--- config.mk ---
export PLATFORM = ihp-sg13g2
export DESIGN_NAME = sound_arbiter
export DESIGN_NICKNAME = d
export VERILOG_FILES = /design/src/rtl/sound_arbiter.sv
export SDC_FILE = /design/constraint.sdc
export NUM_CORES = 1
export LEC_CHECK = 0
export BUFFER_PORTS_ARGS = -buffer_cell sg13g2_buf_2
export CELL_PAD_IN_SITES_DETAIL_PLACEMENT = 1
export CELL_PAD_IN_SITES_GLOBAL_PLACEMENT = 1
export CORE_MARGIN = 35
export CORE_UTILIZATION = 40
export CTS_BUF_LIST = sg13g2_buf_4
export DETAILED_ROUTE_END_ITERATION = 8
export PLACE_DENSITY_LB_ADDON = 0.05
export SYNTH_ARGS = -nofsm -noshare
export SYNTH_HDL_FRONTEND = slang
export SYNTH_SLANG_ARGS = --single-unit
--- constraint.sdc ---
create_clock -name clk -period 3.54 [get_ports clk]
set_input_delay 0.708 -clock clk [delete_from_list [all_inputs] [get_ports clk]]
set_output_delay 0.708 -clock clk [all_outputs]
set_load 0.005 [all_outputs]
--- src/rtl/sound_arbiter.sv ---
// sound_arbiter: grants one of three note requesters (live hit > record
// playback > song autoplay) access to a single sound engine, sequencing
// START -> PLAY -> GAP with preemption, watchdog timeout and enable abort.
// Ports: clk/rst (sync, active-high), en, req[2:0] with packed per-requester
// note fields, snd_over from the engine; registered ack/done/aborted pulses,
// snd_start/snd_abort pulses, latched snd_* note, busy and sticky timeout.
module sound_arbiter #(
  parameter int OCT_W      = 3,
  parameter int NOTE_W     = 3,
  parameter int LEN_W      = 3,
  parameter int GAP_CYCLES = 2,
  parameter int TIMEOUT    = 1 << 24
) (
  input  logic                clk,
  input  logic                rst,
  input  logic                en,
  input  logic [2:0]          req,
  input  logic [3*OCT_W-1:0]  req_oct,
  input  logic [3*NOTE_W-1:0] req_note,
  input  logic [3*LEN_W-1:0]  req_len,
  input  logic                snd_over,
  output logic [2:0]          ack,
  output logic [2:0]          done,
  output logic [2:0]          aborted,
  output logic                snd_start,
  output logic                snd_abort,
  output logic [OCT_W-1:0]    snd_oct,
  output logic [NOTE_W-1:0]   snd_note,
  output logic [LEN_W-1:0]    snd_len,
  output logic                busy,
  output logic                timeout
);

  typedef enum logic [1:0] {IDLE, START, PLAY, GAP} state_t;

  // Play counter must be able to hold TIMEOUT itself without wrapping.
  localparam int CNT_W    = $clog2(TIMEOUT + 1);
  localparam int GAP_W    = (GAP_CYCLES > 0) ? $clog2(GAP_CYCLES + 1) : 1;
  localparam int GAP_LAST = (GAP_CYCLES > 0) ? GAP_CYCLES - 1 : 0;
  // With no gap configured the FSM skips GAP and lands straight in IDLE.
  localparam state_t AFTER_PLAY = (GAP_CYCLES == 0) ? IDLE : GAP;

  state_t              state_q, state_d;
  logic [1:0]          owner_q, owner_d;
  logic [CNT_W-1:0]    play_cnt_q, play_cnt_d, play_inc;
  logic [GAP_W-1:0]    gap_cnt_q, gap_cnt_d;
  logic [2:0]          ack_q, ack_d, done_q, done_d, aborted_q, aborted_d;
  logic                start_q, start_d, sabort_q, sabort_d;
  logic [OCT_W-1:0]    oct_q, oct_d;
  logic [NOTE_W-1:0]   note_q, note_d;
  logic [LEN_W-1:0]    len_q, len_d;
  logic                busy_q, busy_d, timeout_q, timeout_d;
  logic [2:0]          owner_oh;

  always_comb begin
    state_d    = state_q;
    owner_d    = owner_q;
    play_cnt_d = play_cnt_q;
    gap_cnt_d  = gap_cnt_q;
    ack_d      = '0;
    done_d     = '0;
    aborted_d  = '0;
    start_d    = 1'b0;
    sabort_d   = 1'b0;
    oct_d      = oct_q;
    note_d     = note_q;
    len_d      = len_q;
    timeout_d  = timeout_q;
    owner_oh   = 3'b001 << owner_q;
    play_inc   = play_cnt_q + 1'b1;

    case (state_q)
      IDLE: begin
        gap_cnt_d = '0;
        if (en && (req != 3'b000)) begin
          // Walk downwards so the lowest asserted index is the one kept.
          for (int i = 2; i >= 0; i--) begin
            if (req[i]) begin
              owner_d  = 2'(i);
              ack_d    = '0;
              ack_d[i] = 1'b1;
              oct_d    = req_oct[i*OCT_W +: OCT_W];
              note_d   = req_note[i*NOTE_W +: NOTE_W];
              len_d    = req_len[i*LEN_W +: LEN_W];
            end
          end
          state_d = START;
        end
      end
      START: begin
        if (!en) begin
          sabort_d  = 1'b1;
          aborted_d = owner_oh;
          state_d   = IDLE;
        end else begin
          start_d    = 1'b1;
          play_cnt_d = '0;
          state_d    = PLAY;
        end
      end
      PLAY: begin
        gap_cnt_d = '0;
        if (!en) begin
          sabort_d  = 1'b1;
          aborted_d = owner_oh;
          state_d   = IDLE;
        end else if ((play_cnt_q != '0) && snd_over) begin
          // First PLAY cycle skipped: snd_over may still be high from the
          // previous note. Completion outranks a simultaneous preemption.
          done_d  = owner_oh;
          state_d = AFTER_PLAY;
        end else if ((owner_q != 2'd0) && req[0]) begin
          sabort_d  = 1'b1;
          aborted_d = owner_oh;
          state_d   = AFTER_PLAY;
        end else if (play_inc == CNT_W'(TIMEOUT)) begin
          sabort_d  = 1'b1;
          aborted_d = owner_oh;
          timeout_d = 1'b1;
          state_d   = AFTER_PLAY;
        end else begin
          play_cnt_d = play_inc;
        end
      end
      GAP: begin
        if (!en || (gap_cnt_q >= GAP_W'(GAP_LAST))) begin
          gap_cnt_d = '0;
          state_d   = IDLE;
        end else if (gap_cnt_q != GAP_W'(GAP_CYCLES)) begin
          gap_cnt_d = gap_cnt_q + 1'b1;
        end
      end
      default: state_d = IDLE;
    endcase

    busy_d = (state_d != IDLE);
  end

  always_ff @(posedge clk) begin
    if (rst) begin
      state_q    <= IDLE;
      owner_q    <= '0;
      play_cnt_q <= '0;
      gap_cnt_q  <= '0;
      ack_q      <= '0;
      done_q     <= '0;
      aborted_q  <= '0;
      start_q    <= 1'b0;
      sabort_q   <= 1'b0;
      oct_q      <= '0;
      note_q     <= '0;
      len_q      <= '0;
      busy_q     <= 1'b0;
      timeout_q  <= 1'b0;
    end else begin
      state_q    <= state_d;
      owner_q    <= owner_d;
      play_cnt_q <= play_cnt_d;
      gap_cnt_q  <= gap_cnt_d;
      ack_q      <= ack_d;
      done_q     <= done_d;
      aborted_q  <= aborted_d;
      start_q    <= start_d;
      sabort_q   <= sabort_d;
      oct_q      <= oct_d;
      note_q     <= note_d;
      len_q      <= len_d;
      busy_q     <= busy_d;
      timeout_q  <= timeout_d;
    end
  end

  assign ack       = ack_q;
  assign done      = done_q;
  assign aborted   = aborted_q;
  assign snd_start = start_q;
  assign snd_abort = sabort_q;
  assign snd_oct   = oct_q;
  assign snd_note  = note_q;
  assign snd_len   = len_q;
  assign busy      = busy_q;
  assign timeout   = timeout_q;

endmodule

==> summary.md <==
| Metric | Value |
|---|---|
| Synth Cell Area | approximately 5000 um^2 |
| LEAKAGE | ~340 nW |
| Max Used Layer | Metal4 |
| Hold wc startpoint | timeout$_SDFFE_PP0P_ |
| Overall power | around 1.1 mW |
| PnR worst setup slack | ~1.8 ns |
| Fin. Hold Viols | 0 |
| Unrepaired setup endpoints after global routing | false |
| Clock network power share | 0.203 |
| Worst-Margin Slew | around 0.28 ns |
| Drc violations | 0 |
| Fin Setup TNS | 0 ns |
| Netlist cell types | 32 |
| WL Metal3 | approximately 4600 um |
| Fillers | approximately 850 |
| Power Density | around 180 nW/um^2 |
| Tapcell count | 0 |
| Wirelength per Cell | approximately 24 um |
| GR Util All Layers | 0.0443 |
| Critical Path Source Type | input port |
| Area grow syn2layout | 20.8% |
| Max_slew headroom | 0.889 |
| Psw | about 0.18 mW |
| Post-CTS Setup Inserts | 0 |
| Cts hold-fix bufs | 0 |
| Clock Skews | approximately 0.0085 ns |
| Peak Freq | ~570 MHz |
| Routed Metal2 length | around 6000 um |
| Required time of the critical path | roughly 3.7 ns |
| PortBufs | 55 |
| Status | completed |
| Die footprint | 33100 um^2 |
| # diodes | 0 |
| DRT iter0 DRCs | between 90 and 100 |
| RePlAce Congestion | 0.526 |
| First drt pass iteration count | 4 |
| Yosys synthesis warning count | 1 |
| Vias/cell | roughly 5.4 |
| Global-route wire length before repair | 16700 um |
| H-tree depth | 3 |
| Min-delay worst type | reg2reg |
| Sw frac | 0.158 |
| Average size of a mapped cell | 16.1 um^2 |
| Top cells by area, synth | dfrbpq_1 (51%), nor2_1 (5.7%), a21oi_1 (5.1%), nand2_1 (4.9%), xor2_1 (4.1%) |
| Final period util | 0.499 |
| Num CTS Buffers | 9 |
| Post-route ant nets | 0 |
| CTS tree | done |
| Final Slew Violations | 0 |
| Max Cap Violations | 0 |
| Initial Util | 0.424 |
| Peak VDD IR | 0.00276 V |
| Final setup vio count | 0 |
| Cell taking the most area after synthesis | dfrbpq_1 |
| # clock sinks | 52 |
| Vias in the first global route | approximately 2500 |
| Pin count of the biggest net entering global routing | 9 |
| CP Max Fanout | 6 |
| CTS max path bufs | 2 |
| Cells after synthesis | ~310 |
| # IOs | 56 |
| DR vias | around 2300 |
| Logic pwr share | 0.066 |
| Share of layout cells above drive strength 1 | 0.161 |
| Post_cts resized | 0 |
| Post-DP HPWL | between 8000 and 9000 um |
| Initial antenna violation count | 0 |
| FF/Latch Area | 2550 um^2 |
| Die W | ~180 um |
| Crit path DAT | about 1.9 ns |
| Metal4 wire length | about 120 um |
| Post-synth top area share | 0.509 |
| Max-fanout violation count | 0 |
| Total core area | 11800 um^2 |
| Clock latency on the worst-skew pair | around 0.24 ns |
| Register bit count reported by yosys | 52 |
| Post-Route WL | 10600 um |
| Internal power | between 0.9 and 1 mW |
| Multi-input gate area | 2290 um^2 |
| Root buffer cell | buf_4 |
| Final core area utilization | 0.513 |
| CP endpoint kind | flop |
| Register area share after synthesis | 0.509 |
| Gr ovfl total | 0 |
| Final critical-path required period | 1.77 ns |
| Row count | 28 |
| Worst setup path category | in2reg |
| Seq pwr share | 0.730 |
| Die height | 182 um |
| Worst reg2reg startpoint | owner_q[1]$_SDFFE_PP0P_ |
| Reg clk slew, reported paths | about 0.05 ns |
| CP startpoint | req[0] |
| Fin nets | approximately 470 |
| Place WS | ~1.5 ns |
==> layout by cell type (no fill, tap or decap), types with 4 or more instances in the layout <==
cell type	netlist	final
nor2_1	39	39
o21ai_1	21	21
nand2_1	34	34
buf_1	11	18
tiehi	1	52
inv_1	8	12
nor3_1	7	7
dfrbpq_1	52	52
and2_1	9	9
and3_1	8	8
a21oi_1	28	28
nand2b_1	6	6
xor2_1	14	14
buf_4	1	9
buf_2	2	55
nand4_1	13	13
xnor2_1	4	4
and4_1	6	6
nand3_1	12	12
nor4_1	8	8
nor2b_1	10	10
==> metal layers <==
layer / up-vias / GRT usage
Metal2: 998 / 0.111
Metal1: 1305 / -
Metal3: 24 / 0.0701
Metal4: 0 / 0
Metal5: - / 0
==> final cells by class <==
cell class / instances / share of cell area
clock inverter: 4 / 0.00360
clock buffer: 9 / 0.0216
tie: 52 / 0.0625
inverter: 8 / 0.00721
sequential: 52 / 0.422
timing repair buffer: 73 / 0.104
multi-input combinational: 236 / 0.379
==> worst max-delay path, cell delays in order <==
cell and delay [ns]:
buf_2 0.07, o21ai_1 0.11, nand3_1 0.29, nor3_2 0.15, nand3_1 0.27, nor3_2 0.12
mux2_1 0.18
==> worst paths after layout <==
check,end,slack (ns),depth (start not counted)
max,play_cnt_q[19]$_SDFFE_PP0P_,1.77,7
min,timeout$_SDFFE_PP0P_,0.32,2
max reg2reg,play_cnt_q[19]$_SDFFE_PP0P_,1.96,6
min reg2reg,timeout$_SDFFE_PP0P_,0.32,2
==> synthesized netlist by cell type (all sizes together) <==
| cell type | count |
|---|---|
| a21o | 2 |
| a21oi | 29 |
| and2 | 9 |
| and3 | 8 |
| and4 | 6 |
| buf | 14 |
| dfrbpq | 52 |
| inv | 8 |
| mux2 | 2 |
| nand2 | 35 |
| nand2b | 6 |
| nand3 | 12 |
| nand3b | 1 |
| nand4 | 13 |
| nor2 | 39 |
| nor2b | 11 |
| nor3 | 9 |
| nor4 | 9 |
| o21ai | 21 |
| or2 | 2 |
| or3 | 2 |
| or4 | 2 |
| tiehi | 1 |
| xnor2 | 4 |
| xor2 | 14 |
==> sequential cells by signal (all words and copies together) (netlist names), 2 cells and up <==
register    cells
done            3
state_q         2
snd_len         3
owner_q         2
play_cnt_q     25
snd_oct         3
aborted         3
snd_note        3
ack             3
==> power by group through the flow <==
stage | Clock (mW) | Sequential [mW] | Combinational (mW)
after floorplan | 0 | 0.820 | 0.0419
after global placement | 0 | 0.821 | 0.0730
after detailed placement | 0 | 0.821 | 0.0743
after CTS | 0.239 | 0.809 | 0.0745
after global routing | 0.259 | 0.809 | 0.0845
final | 0.226 | 0.810 | 0.0737
==> cell families (layout without fill, tap and decap cells) <==
family          count (synthesis)  after routing  share of synthesized area
buf+inv                        22             94                     0.0312
other cells                     1             52                    0.00145
compound gates                 52             52                     0.0968
flops                          52             52                      0.509
xor+xnor                       18             18                     0.0522
simple gates                  164            164                      0.302
mux                             2              2                    0.00725
==> per-stage QoR <==
step / hold WS [ns] / cells / cell area [um^2]
6_report: 0.317 / 434 / 6040
3_3_place_gp: 0.298 / 421 / 5890
4_1_cts: 0.319 / 434 / 6040
3_5_place_dp: 0.304 / 421 / 5890
5_1_grt: 0.342 / 434 / 6040
2_1_floorplan: 0.281 / 362 / 5370
Note: power is estimated with default switching activity, not from simulation.
